[src/rtl/global_pkg.sv]
// global_pkg: shared system constants and types.
// Holds the UART clocking constants and the receiver FSM state type.
package global_pkg;

  localparam int FREQ_CLK = 100000000;
  localparam int TX_SPEED = 115200;

  typedef enum logic [1:0] {
    IDLE,
    START,
    DATA,
    STOP
  } uart_rx_state_t;

endpackage

[src/rtl/uart_rx_sync.sv]
// uart_rx_sync: RXD synchronizer, falling-edge detect, sample line.
// UART_RX_MAJORITY_EN votes the sample over the last 3 synced values.
module uart_rx_sync (
  input  logic Clk,
  input  logic Rst,
  input  logic rxd,
  output logic line,
  output logic fall
);

  logic s1;
  logic s2;
  logic prev;

  always_ff @(posedge Clk) begin
    if (Rst) begin
      s1   <= 1'b1;
      s2   <= 1'b1;
      prev <= 1'b1;
      fall <= 1'b0;
    end else begin
      s1   <= rxd;
      s2   <= s1;
      prev <= s2;
      fall <= prev & ~s2;
    end
  end

`ifdef UART_RX_MAJORITY_EN
  logic prev2;

  always_ff @(posedge Clk) begin
    if (Rst) begin
      prev2 <= 1'b1;
    end else begin
      prev2 <= prev;
    end
  end

  assign line = (s2 & prev) | (s2 & prev2) | (prev & prev2);
`else
  assign line = s2;
`endif

endmodule

[src/rtl/uart_rx.sv]
// uart_rx: 8N1 serial receiver presenting bytes on a valid/ack port.
// Build option: UART_RX_MAJORITY_EN enables 3-sample majority voting.
module uart_rx #(
  parameter int FREQ_CLK = global_pkg::FREQ_CLK,
  parameter int TX_SPEED = global_pkg::TX_SPEED
) (
  input  logic       Clk,
  input  logic       Rst,
  input  logic       RXD,
  output logic [7:0] Data_Out,
  output logic       Data_Valid,
  input  logic       Data_Ack,
  output logic       Frame_Error,
  output logic       Overrun
);

  import global_pkg::*;

  localparam int BIT_CYCLES = FREQ_CLK / TX_SPEED;
  localparam int HALF       = BIT_CYCLES / 2;
  localparam int CW         = $clog2(BIT_CYCLES);

  localparam logic [CW-1:0] HALF_M1 = CW'(HALF - 1);
  localparam logic [CW-1:0] BIT_M1  = CW'(BIT_CYCLES - 1);

  uart_rx_state_t state;
  uart_rx_state_t state_n;

  logic [CW-1:0] cnt;
  logic [2:0]    idx;
  logic [7:0]    shreg;
  logic          line;
  logic          fall;
  logic          bit_hit;
  logic          half_hit;
  logic          stop_hit;

  uart_rx_sync u_sync (
    .Clk  (Clk),
    .Rst  (Rst),
    .rxd  (RXD),
    .line (line),
    .fall (fall)
  );

  assign bit_hit  = (cnt == BIT_M1);
  assign half_hit = (cnt == HALF_M1);
  assign stop_hit = (state == STOP) && bit_hit;

  always_comb begin
    state_n = state;
    unique case (state)
      IDLE:    if (fall) state_n = START;
      START:   if (half_hit) state_n = line ? IDLE : DATA;
      DATA:    if (bit_hit && idx == 3'd7) state_n = STOP;
      STOP:    if (bit_hit) state_n = IDLE;
      default: state_n = IDLE;
    endcase
  end

  always_ff @(posedge Clk) begin
    if (Rst) begin
      state <= IDLE;
      cnt   <= '0;
      idx   <= '0;
      shreg <= '0;
    end else begin
      state <= state_n;
      if (state_n != state || state == IDLE || bit_hit) begin
        cnt <= '0;
      end else begin
        cnt <= cnt + 1'b1;
      end
      if (state == START) begin
        idx <= '0;
      end else if (state == DATA && bit_hit) begin
        shreg[idx] <= line;
        idx        <= idx + 3'd1;
      end
    end
  end

  // A finished byte may replace the held one only when it is acked now.
  always_ff @(posedge Clk) begin
    if (Rst) begin
      Data_Out    <= '0;
      Data_Valid  <= 1'b0;
      Frame_Error <= 1'b0;
      Overrun     <= 1'b0;
    end else begin
      Frame_Error <= stop_hit && !line;
      Overrun     <= 1'b0;
      if (Data_Valid && Data_Ack) begin
        Data_Valid <= 1'b0;
      end
      if (stop_hit && line) begin
        if (!Data_Valid || Data_Ack) begin
          Data_Out   <= shreg;
          Data_Valid <= 1'b1;
        end else begin
          Overrun <= 1'b1;
        end
      end
    end
  end

endmodule

[config.mk]
export PLATFORM = ihp-sg13g2
export DESIGN_NAME = uart_rx
export DESIGN_NICKNAME = d
export VERILOG_FILES = /design/src/rtl/global_pkg.sv /design/src/rtl/uart_rx_sync.sv /design/src/rtl/uart_rx.sv
export SDC_FILE = /design/constraint.sdc
export NUM_CORES = 1
export LEC_CHECK = 0
export BUFFER_PORTS_ARGS = -buffer_cell sg13g2_buf_2
export CAP_MARGIN = 20
export CORE_MARGIN = 20
export CORE_UTILIZATION = 30
export DETAILED_ROUTE_END_ITERATION = 16
export SYNTH_ARGS = -nofsm -noshare
export SYNTH_HDL_FRONTEND = slang
export SYNTH_HIERARCHICAL = 1
export SYNTH_SLANG_ARGS = --single-unit
[constraint.sdc]
create_clock -name Clk -period 1.59 [get_ports Clk]
set_input_delay 0.0795 -clock Clk [delete_from_list [all_inputs] [get_ports Clk]]
set_output_delay 0.0795 -clock Clk [all_outputs]
set_load 0.005 [all_outputs]
Word level (Yosys, flattened, before mapping) --
Cells that the tools add are included.
Word-level totals: register bits 38, latch bits 0, RAM bits 0, memory bits (read-only) 0, input bits 4, output and inout port bits 11, word-level logic and storage cells 58, memories kept 0
Cells by class: add/sub/neg operators 2, $mul 0, div/mod/pow operators 0, order comparisons 2, equality and inequality tests 7, shift-type cells 0, mux-type cells 13, bitwise logic cells 4, reduce and logical (&&, ||, !) cells 18
Operators with widths (count):
- $add A10 B1 Y10 const B | 1
- $eq A10 B10 Y1 const B | 1
- $eq A10 B9 Y1 const B | 1
- $mux W2 | 5
- $bwmux W8 | 1
- $pmux W2 S4 | 1
- $logic_and A1 B1 Y1 | 7
- $reduce_or A2 Y1 | 3
- $mux W1 | 5
- $eq A2 B2 Y1 const B | 2
- $lt A3 B4 Y1 const B | 1
- $reduce_and A2 Y1 | 2
- $add A3 B1 Y3 const B | 1
- $demux W1 S3 | 1
- $eq A3 B3 Y1 const B | 1
- $ge A3 B1 Y1 const B | 1
- $logic_or A1 B1 Y1 | 3
- $not A1 Y1 | 3
- $eq A2 B1 Y1 const B | 1
- $logic_not A1 Y1 | 2
- $logic_not A2 Y1 | 1
- $ne A2 B2 Y1 | 1
- $and A1 B1 Y1 | 1

Logic depth before layout (Yosys ltp) --
Gate-level depths: netlist of the first run.
depth in word-level cells 8, mapped depth 6, mapped depth without buffers 4

Hierarchy --
The synthesis of the first run kept the hierarchy.
Modules (own cells, without submodules):
- uart_rx | instances 1, cells an instance 204, area each 3385.7 um^2, sequential area each 1665.6 um^2
- uart_rx_sync | instances 1, cells an instance 10, area each 246.8 um^2, sequential area each 196.0 um^2

Least setup slack after synthesis of the first run --
No wires, ideal clock.
path kind register -> register, from register cnt[5], to register Data_Out[2], setup time 0.122 ns, arrival 1.038 ns, data required time 1.468 ns, path slack 0.430 ns, cell stages (with the launch flop) 6, path buffers 1, clock period less this slack 1.160 ns, cell sequence dfrbpq_1 nand2b_1 or4_1 buf_4 nor3_2 mux2_1
Between the ends: word-level cells in the longest chain between the ends 4
RTL lines:
- start: declaration | line uart_rx.sv:29 | logic [CW-1:0] cnt;
- start signal: assignment | line uart_rx.sv:72 | cnt <= cnt + 1'b1;
- $eq A10 B10 Y1 | line uart_rx.sv:46 | assign bit_hit = (cnt == BIT_M1);
- $logic_and A1 B1 Y1 | line uart_rx.sv:48 | assign stop_hit = (state == STOP) && bit_hit;
- $logic_and A1 B1 Y1 | line uart_rx.sv:96 | if (stop_hit && line) begin
- $reduce_and A2 Y1 (no source line)
- end signal: assignment | line uart_rx.sv:98 | Data_Out <= shreg;
- end: declaration | line uart_rx.sv:10 | output logic [7:0] Data_Out,
Every way passes these cells. A chain may end at the register's enable or synchronous reset.

Final worst setup path of the first run --
from register cnt[5], to register shreg[4]
Between the ends: word-level cells in the longest chain between the ends 3
RTL lines:
- $eq A10 B10 Y1 | line uart_rx.sv:46
- $logic_and A1 B1 Y1 | line uart_rx.sv:76 | end else if (state == DATA && bit_hit) begin
- $reduce_and A2 Y1 (no source line)
- end signal: indexed assignment | line uart_rx.sv:77 | shreg[idx] <= line;
- end: declaration | line uart_rx.sv:31 | logic [7:0] shreg;
Every way passes these cells.

==> results by group, run 1 <==
Final layout
  – Fill cells: 761
  – Multi-input gate area: between 1500 and 2000 um2
  – Register area: around 1900 um2
  – Layout cell share with drive strength beyond 1: under 10%
  – Area growth, synth to finish: 15.3%
  – Diode count: 0
  – Nets: roughly 280
  – Finished Core Util: a little over a third

Setup path
  – Most used cell, CP: buf_1
  – WP data arrival: between 1000 and 1500 ps
  – CP bufs+invs: 2
  – WP depth: 6
  – Reg2Reg Depth: 6
  – CP required: approximately 1700 ps
  – Crit-path slowest cell: dfrbpq_1
  – Critical Path Max Stage Delay: 240 ps
  – CP cell instances: nand2b_1 > or4_1 > buf_1 > buf_1 > or3_1 > a21oi_1
  – WS Path Type: reg -> reg
  – Cell family with most CP delay: simple AND/OR/NAND/NOR gates
  – CP Capture Type: flip-flop
  – Crit-path max FO: 8
  – Worst setup SP type: flip-flop

Routing
  – DR WL/cell: between 15 and 20 um
  – Drt pass-1 iters: 4
  – Routed Antenna Nets: 0
  – 1st-iter DRT viols: 65
  – Via count: between 1500 and 2000
  – Total Wirelength: approximately 5600 um
  – Post-DR vias/cell: 5.71
  – DRC Markers: 0

Clock network
  – Hold_buf cts: 0
  – H-tree levels: 3
  – Clk slew on worst S/H paths: ~40 ps
  – Clock sink count: 38
  – Post-CTS Resized: 0
  – CTS tree: built
  – CTS root buf: buf_4
  – Worst-case clock buffer depth: 2
  – # Post-CTS Setup Buffers: 0
  – Num CTS Buffers: 9
  – Later-pin clock latency in the skew report: approximately 230 ps

Hold path
  – Hold Path Class: in -> reg
  – Hold path depth: 2

Synthesis
  – Cell taking the most area after synthesis: dfrbpq_1
  – Synth Area per Inst: 17.0 um2
  – Syn Std Cell Area: around 3600 um2
  – Seq/Total Area, Yosys: about half
  – Seq cells post-synth: 38
  – YS warnings: 4
  – Synth Instances: 214
  – Yosys cell types: 30
  – Most used flip-flop cell after synthesis: dfrbpq_1
  – Top-count cell post-synth: dfrbpq_1
  – Synth top area cells: dfrbpq_1 (51%), mux2_1 (5.0%), nor2b_1 (5.0%)
  – Commonest cells in the netlist: dfrbpq_1 (38), nor2b_1 (20), nor2_1 (14)
  – Top cell type's share of synthesized area: roughly half

Global routing
  – Vias in the first global route: about 1600
  – Largest net degree at the start of global routing: 9
  – Metal4 Track Usage GR: 0.104%
  – Global-route wire length before repair: roughly 9200 um
  – Antenna violations before repair: 0
  – GR peak layer: Metal2
  – Total track usage: approximately 3.7%
  – GRT overflow: 0
  – Metal3 usage: under 10%
  – GR Layer Usage Metal2: around a tenth

Floorplan
  – # Taps: 0
  – Die area: around 23000 um2
  – Die width: ~150 um
  – Die Y: ~150 um
  – Std-Cell Rows: 28
  – Core Area: 11600 um2
  – Ports: 15
  – Initial Util: 31.4%

STA
  – Clk_skew: approximately 5.6 ps
  – RSZ-0062 raised after global routing: no
  – Rel. slew slack: 88.1%
  – Setup TNS: 0 ps
  – Final Slew Violations: 0
  – Period utilization: between 80% and 90%
  – Fin crit period: 1280 ps
  – Hold slack: about 22 ps
  – Max-fanout violation count: 0
  – Tightest Pin Transition: around 300 ps
  – Finish-stage setup viols: 0
  – Final hold vios: 0
  – FMAX: 0.782 GHz

Power and ir drop
  – Pleak: ~470 nW
  – Pwr/cell area: approximately 420 nW/um2
  – Worst vdd ir: 3.21 mV

Placed design
  – Post-DP HPWL: 4220 um
  – # port buffers: 14
  – GPL Wtd Cong: ~0.45

Status
  – Status: complete, no violations

Run
  – # Max-Cap Violations: 0
[layout make-up]
type / instances / area share (%)
sequential: 38 / 44.4
multi-input combinational: 154 / 38.5
tie: 38 / 6.58
timing repair buffer: 32 / 6.15
clock buffer: 9 / 3.12
inverter: 7 / 0.909
clock inverter: 2 / 0.260
[stage by stage]
step | total power, mW | worst slack [ps] | instances | cell area [um2]
floorplan | 1.33 | 430 | 250 | 3890
global placement | 1.34 | 363 | 269 | 4050
detailed placement | 1.34 | 334 | 269 | 4050
CTS | 1.77 | 316 | 280 | 4190
global route | 1.81 | 203 | 280 | 4190
finish | 1.75 | 311 | 280 | 4190
[sequential cells by signal, indices dropped and copies added (netlist names)]
signal,count
u_sync/s1,1
Overrun,1
u_sync/line,1
Data_Out,8
Frame_Error,1
state,2
idx,3
shreg,8
u_sync/fall,1
cnt,10
Data_Valid,1
u_sync/prev,1
[report_power, final]
group          switching [mW]  internal, mW
clock                   0.210         0.211
sequential            0.00156          1.29
combinational          0.0280       0.00942
total                   0.239          1.51
[kinds of logic after synthesis]
family / after synthesis / share of synthesized area, %
muxes: 10 / 5.00
buffers and inverters: 20 / 3.90
other: 2 / 0.400
and+or+nand+nor: 109 / 29.2
DFF: 38 / 51.2
AOI/OAI and AO/OA: 27 / 7.09
xor gates and xnor gates: 8 / 3.20
[per-layer routing]
metal / share of wire, % / wire length, um
Metal5: 0.11 / 6
Metal4: 3.9 / 219
Metal2: 55 / 3060
Metal3: 41 / 2290
[layout by cell type (no fill, tap or decap)]
cell      netlist  final
dfrbpq_1       38     38
tiehi           2     38
nor2b_1        20     20
buf_1          11     18
nor2_1         14     14
buf_2           1     14
nand4_1        13     13
a21oi_1        13     13
nand2_1        12     12
o21ai_1        11     11
mux2_1         10     10
inv_1           7      9
buf_4           1      9
nand2b_1        7      7
nand3_1         7      7
nor3_1          6      6
xor2_1          6      6
or3_1           5      5
nand3b_1        4      4
or4_1           4      4
or2_1           4      4
nor4_1          4      4
and4_1          3      3
xnor2_1         2      2
and2_1          2      2
and3_1          2      2
a21o_1          2      2
nor3_2          1      1
a221oi_1        1      1
nor2_2          1      1
[worst paths after layout]
path | startpoint | end | slack (ps)
worst min-delay path | RXD | u_sync/s1 | 20
worst max-delay path | cnt[5] | shreg[4] | 310
worst min register to register | u_sync/prev | u_sync/fall | 260
worst max register to register | cnt[5] | shreg[4] | 310
Power figures use the tool's default switching activity.
==> inputs of run 2 (changes only) <==
Clock period 1.59 ns to 1 ns, I/O delays scaled along.
==> run 2 against run 1 <==
  * The flow now finishes with violations (negative setup slack)
  * Count of clock-buffer cells in the layout is 4 higher
  * Register-to-register slack got worse by 390 ps
  * Core utilization grew 4.1 points
  * First-iteration DRC count is 15% higher
  * Clock power up 78%
  * Total power up 64%
  * Fmax rose by 19%
  * Critical path type unchanged
  * Critical endpoint is now Data_Out[6]
  * Largest power group unchanged
==> results by group, run 2 (synthesized netlist as in run 1, its figures left out) <==
Final layout
  – Layout Cells excl Fill: around 320
  – Finished Core Util: between 40% and 50%
  – Top flop regs: cnt x10, Data_Out x8, shreg x8
  – Register area: ~1900 um2
  – Nets: 315
  – Diode count: 0
  – Layout cell share with drive strength beyond 1: a little over a fifth
  – Reg with most FFs: cnt
  – Commonest non-fill, non-tap cells in the layout: tiehi (38), buf_1 (36), dfrbpq_1 (31)
  – Max FFs per register: 10
  – Multi-input gate area: approximately 1700 um2
  – Most common cell after layout, fill and taps aside: tiehi
  – Fill cells: 736
  – Area growth, synth to finish: 28.3%

Setup path
  – WS Path Type: reg -> reg
  – CP required: about 1100 ps
  – Crit-path slowest cell: or4_1
  – CP cell instances: nand2b_1 > or4_1 > nor3_2 > buf_8 > mux2_1
  – Critical Path Max Stage Delay: roughly 280 ps
  – WP data arrival: 1190 ps
  – Reg2reg start: cnt[3]
  – CP Capture Type: flip-flop
  – Crit-path max FO: 8
  – Cell family with most CP delay: simple AND/OR/NAND/NOR gates
  – CP bufs+invs: 1
  – Worst setup SP type: flip-flop
  – Crit path from: cnt[3]

Power and ir drop
  – Pleak: between 400 and 500 nW
  – Worst vdd ir: between 4 and 5 mV
  – Switching portion of total power: about 15%
  – Comb power frac: 2.3%
  – P_sw: 417 uW
  – Internal: approximately 2.4 mW
  – Reg power frac: 71.6%
  – Pwr/cell area: around 620 nW/um2
  – Power share of the clock group: approximately a quarter

Floorplan
  – # Taps: 0
  – Std-Cell Rows: 28
  – Initial Util: 31.4%
  – Die Y: around 150 um
  – Ports: 15
  – Die area: between 20000 and 25000 um2
  – Die width: roughly 150 um
  – Core Area: 11600 um2

Placed design
  – GPL Wtd Cong: roughly 0.45
  – # port buffers: 14
  – Placed insts: 293
  – Place WS: -88.7 ps
  – Post-DP HPWL: approximately 4500 um

Clock network
  – Clk slew on worst S/H paths: ~40 ps
  – CTS tree: built
  – Worst-case clock buffer depth: 2
  – CTS root buf: buf_4
  – H-tree levels: 3
  – Later-pin clock latency in the skew report: between 200 and 250 ps
  – Clock sink count: 38
  – Num CTS Buffers: 9

Routing
  – DR WL/cell: between 15 and 20 um
  – 1st-iter DRT viols: 75
  – Via count: between 1500 and 2000
  – Total Wirelength: 6130 um
  – Drt pass-1 iters: 6
  – DRC Markers: 0
  – Post-DR vias/cell: roughly 5.4
  – Routed Antenna Nets: 0

STA
  – Final Slew Violations: 0
  – Finish-stage setup viols: 30
  – Fin crit period: roughly 1100 ps
  – Period utilization: 108%
  – Rel. slew slack: slightly above 90%
  – FMAX: 0.928 GHz
  – Tightest Pin Transition: 202 ps
  – Hold slack: 47.8 ps
  – Fin worst setup slack: -77.2 ps
  – Max-fanout violation count: 0
  – Final hold vios: 0
  – RSZ-0062 raised after global routing: yes
  – Clk_skew: between 4 and 5 ps

Status
  – Status: finished with violations
  – Failing checks: negative setup slack

Global routing
  – Antenna violations before repair: 0
  – Total track usage: 3.95%
  – Vias in the first global route: around 1700
  – Global-route wire length before repair: 9840 um
  – Largest net degree at the start of global routing: 9
  – GRT overflow: 0

Hold path
  – Hold Startpoint: Data_Ack
  – Hold Path Class: in -> reg

Run
  – # Max-Cap Violations: 0
[run 2: cell count changes in the layout (fill, tap and decap cells not counted), sizes merged]
cell,before,now
dlygate4sd3,0,1
buf,41,75
[run 2: worst paths after layout]
kind	end	slack (ps)	cells past startpoint
hold / removal	Overrun	50	3
setup / recovery	Data_Out[6]	-80	5
hold reg to reg	u_sync/fall	270	2
setup reg to reg	Data_Out[6]	-80	5
[run 2: worst register-to-register path, stage by stage (launching register included)]
cell and delay (ps):
dfrbpq_2 190, nand2b_1 110, or4_1 280, nor3_2 110, buf_8 120, mux2_1 160
[run 2: repair_timing]
action / 4_1_cts / 5_1_grt
gates resized for setup: 13 / 25
endpoints found under the setup margin: 28 / 34
hold buffers: 1 / 0
hold endpoints to repair: 1 / 0
pin swaps: 6 / 20
setup buffers: 5 / 3
[run 2: power groups by stage]
stage / combinational (mW) / sequential, mW / clock, mW
2_1_floorplan: 0.0414 / 2.08 / 0
3_5_place_dp: 0.0598 / 2.08 / 0
3_3_place_gp: 0.0594 / 2.08 / 0
6_report: 0.0667 / 2.05 / 0.749
4_1_cts: 0.0633 / 2.05 / 0.776
5_1_grt: 0.0765 / 2.05 / 0.841
[run 2: layout make-up]
| cell class | instances | area share (%) |
|---|---|---|
| clock buffer | 13 | 3.43 |
| clock inverter | 2 | 0.234 |
| inverter | 7 | 0.818 |
| timing repair buffer | 63 | 12.4 |
| tie | 38 | 5.92 |
| sequential | 38 | 40.2 |
| multi-input combinational | 154 | 37.0 |
[run 2: through the flow]
stage               setup TNS [ps]  power [mW]  cell area (um2)
floorplan                    -1260        2.12             3900
global placement              -514        2.13             4270
detailed placement           -1110        2.14             4270
CTS                           -865        2.89             4560
global route                 -3410        2.97             4660
finish                       -1200        2.87             4660
[run 2: routing by layer]
metal	GRT usage, %	share of wire, %	wire (um)
Metal5	0	0	0
Metal2	10.6	58	3550
Metal4	0	1.8	110
Metal3	5.78	40	2470
==> inputs of run 3 (changes only) <==
--- a/config.mk
+++ b/config.mk
@@ -12,2 +12,3 @@
 export DETAILED_ROUTE_END_ITERATION = 16
+export GPL_TIMING_DRIVEN = 0
 export SYNTH_ARGS = -nofsm -noshare
==> constraint.sdc (replaced) <==
create_clock -name Clk -period 1 [get_ports Clk]
set_input_delay 0.1 -clock Clk [delete_from_list [all_inputs] [get_ports Clk]]
set_output_delay 0.1 -clock Clk [all_outputs]
set_load 0.005 [all_outputs]
==> run 3 against run 2 <==
  * Worst setup slack lost 59 ps
  * Clock skew rose by 1.5 ps
  * Highest routed layer unchanged
  * Sequential cell count stayed put
  * Total power up 0.65%
  * The run still ends with negative setup slack unresolved
  * Global-route usage is 0.32 points higher
  * Fmax fell by 5.2%
  * Register-to-register slack worse by 60 ps
  * Largest power group unchanged
==> results by group, run 3 (synthesized netlist as in run 1, its figures left out) <==
Routing
  – Post-DR vias/cell: about 5.5
  – 1st-iter DRT viols: 98
  – Total Wirelength: around 6800 um
  – Via count: 1734
  – Routed Antenna Nets: 0
  – DRC Markers: 0
  – Drt pass-1 iters: 4
  – DR WL/cell: ~21 um

Setup path
  – WS Path Type: reg -> reg
  – Crit-path max FO: 8
  – CP cell instances: nand2b_1 > or4_1 > buf_8 > buf_16 > buf_16 > o21ai_1 > nand4_1
  – Crit path from: cnt[2]
  – CP Capture Type: flip-flop
  – Reg2reg start: cnt[2]
  – Reg2Reg Depth: 7
  – CP bufs+invs: 3
  – Crit-path slowest cell: or4_1
  – WP data arrival: between 1000 and 1500 ps
  – Critical Path Max Stage Delay: 230 ps
  – Worst setup SP type: flip-flop
  – CP required: around 1100 ps
  – Most used cell, CP: buf_16
  – Cell family with most CP delay: simple AND/OR/NAND/NOR gates
  – R2R Path End: idx[0]
  – Register-to-register setup slack: -140 ps

Run
  – # Max-Cap Violations: 0

Power and ir drop
  – P_sw: ~420 uW
  – Reg power frac: roughly 71%
  – Pleak: approximately 440 nW
  – Switching portion of total power: about 15%
  – Pwr/cell area: 598 nW/um2
  – Comb power frac: approximately 2.4%
  – Total power: about 2.9 mW
  – Power share of the clock group: roughly a quarter
  – Internal: 2.46 mW
  – Worst vdd ir: between 8 and 9 mV

Final layout
  – Finished Core Util: 41.6%
  – Nets: between 300 and 400
  – Reg with most FFs: cnt
  – Top flop regs: cnt x10, Data_Out x8, shreg x8
  – Commonest non-fill, non-tap cells in the layout: tiehi (38), buf_1 (32), dfrbpq_1 (28)
  – Fill cells: 730
  – Diode count: 0
  – Area growth, synth to finish: 32.7%
  – Max FFs per register: 10
  – Layout cell share with drive strength beyond 1: between 20% and 30%
  – Most common cell after layout, fill and taps aside: tiehi

STA
  – Rel. slew slack: around 90%
  – Finish-stage setup viols: 28
  – Max-fanout violation count: 0
  – Final hold vios: 0
  – Clk_skew: between 6 and 7 ps
  – Fin worst setup slack: -136 ps
  – Tightest Pin Transition: approximately 190 ps
  – RSZ-0062 raised after global routing: yes
  – Final Slew Violations: 0
  – Period utilization: 114%
  – FMAX: 0.880 GHz
  – Fin crit period: roughly 1100 ps

Floorplan
  – Die Y: ~150 um
  – Core Area: about 12000 um2
  – Initial Util: approximately a third
  – Ports: 15
  – Std-Cell Rows: 28
  – # Taps: 0
  – Die width: around 150 um
  – Die area: 22500 um2

Clock network
  – Later-pin clock latency in the skew report: about 240 ps
  – Clk slew on worst S/H paths: about 40 ps
  – Num CTS Buffers: 9
  – H-tree levels: 3
  – Clock sink count: 38
  – CTS tree: built
  – CTS root buf: buf_4
  – Worst-case clock buffer depth: 2

Hold path
  – Hold Path Class: in -> reg
  – End of the worst hold path: u_sync/s1
  – Hold Startpoint: RXD
  – Hold path depth: 2

Global routing
  – GRT overflow: 0
  – Global-route wire length before repair: between 10000 and 15000 um
  – Vias in the first global route: around 1700
  – Total track usage: under 10%
  – Antenna violations before repair: 0
  – Largest net degree at the start of global routing: 9

Placed design
  – # port buffers: 14
  – Post-DP HPWL: about 4600 um
  – GPL Wtd Cong: approximately 0.45

Status
  – Status: finished with violations
  – Failing checks: negative setup slack
[run 3: changes by cell type in the layout (fill, tap and decap cells not counted), sizes merged]
cell	delta
dlygate4sd3	-1
buf	+3
[run 3: worst max-delay path by stage]
stage | to | depth (start not counted)
after floorplan | Data_Out[2] | 5
after global placement | Data_Out[7] | 5
after detailed placement | Data_Out[4] | 6
after CTS | Data_Out[4] | 6
after global routing | shreg[6] | 7
final | idx[0] | 7
[run 3: what timing repair did]
item                       CTS  global route
setup endpoints to repair   33            33
pin swaps                   20            22
hold buffers                 0             0
setup buffers               20             8
resized for setup           38            25
cloned                       0             0
[run 3: layout make-up]
cell class / instances / area (um2) / area share, %
sequential: 38 / 1880 / 39.0
multi-input combinational: 154 / 1710 / 35.5
timing repair buffer: 52 / 584 / 12.1
tie: 38 / 276 / 5.72
clock buffer: 14 / 167 / 3.46
buffer: 12 / 151 / 3.12
inverter: 7 / 39.9 / 0.828
clock inverter: 2 / 10.9 / 0.226
[run 3: power by group through the flow]
| stage | combinational (mW) | sequential, mW | clock [mW] |
|---|---|---|---|
| floorplan | 0.0414 | 2.08 | 0 |
| global placement | 0.0560 | 2.08 | 0 |
| detailed placement | 0.0603 | 2.08 | 0 |
| CTS | 0.0622 | 2.05 | 0.782 |
| global route | 0.0796 | 2.05 | 0.858 |
| finish | 0.0695 | 2.05 | 0.762 |
[run 3: routing by layer]
metal   global-route usage (%)  up-vias  wire (um)
Metal2                    11.7      765       4080
Metal4                       0        0         81
Metal1                       -      942          -
Metal5                       0        -          0
Metal3                    6.04       27       2630
[run 3: metrics by stage]
stage | hold WS, ps | area, um2 | worst slack (ps) | setup TNS (ps) | cells
2_1_floorplan | 205 | 3900 | -135 | -1260 | 250
6_report | 33.7 | 4820 | -136 | -2510 | 317
4_1_cts | 26.7 | 4650 | -114 | -2220 | 310
5_1_grt | 9.24 | 4820 | -189 | -4090 | 317
3_3_place_gp | 257 | 4030 | -305 | -6350 | 264
3_5_place_dp | 261 | 4110 | -387 | -8460 | 275
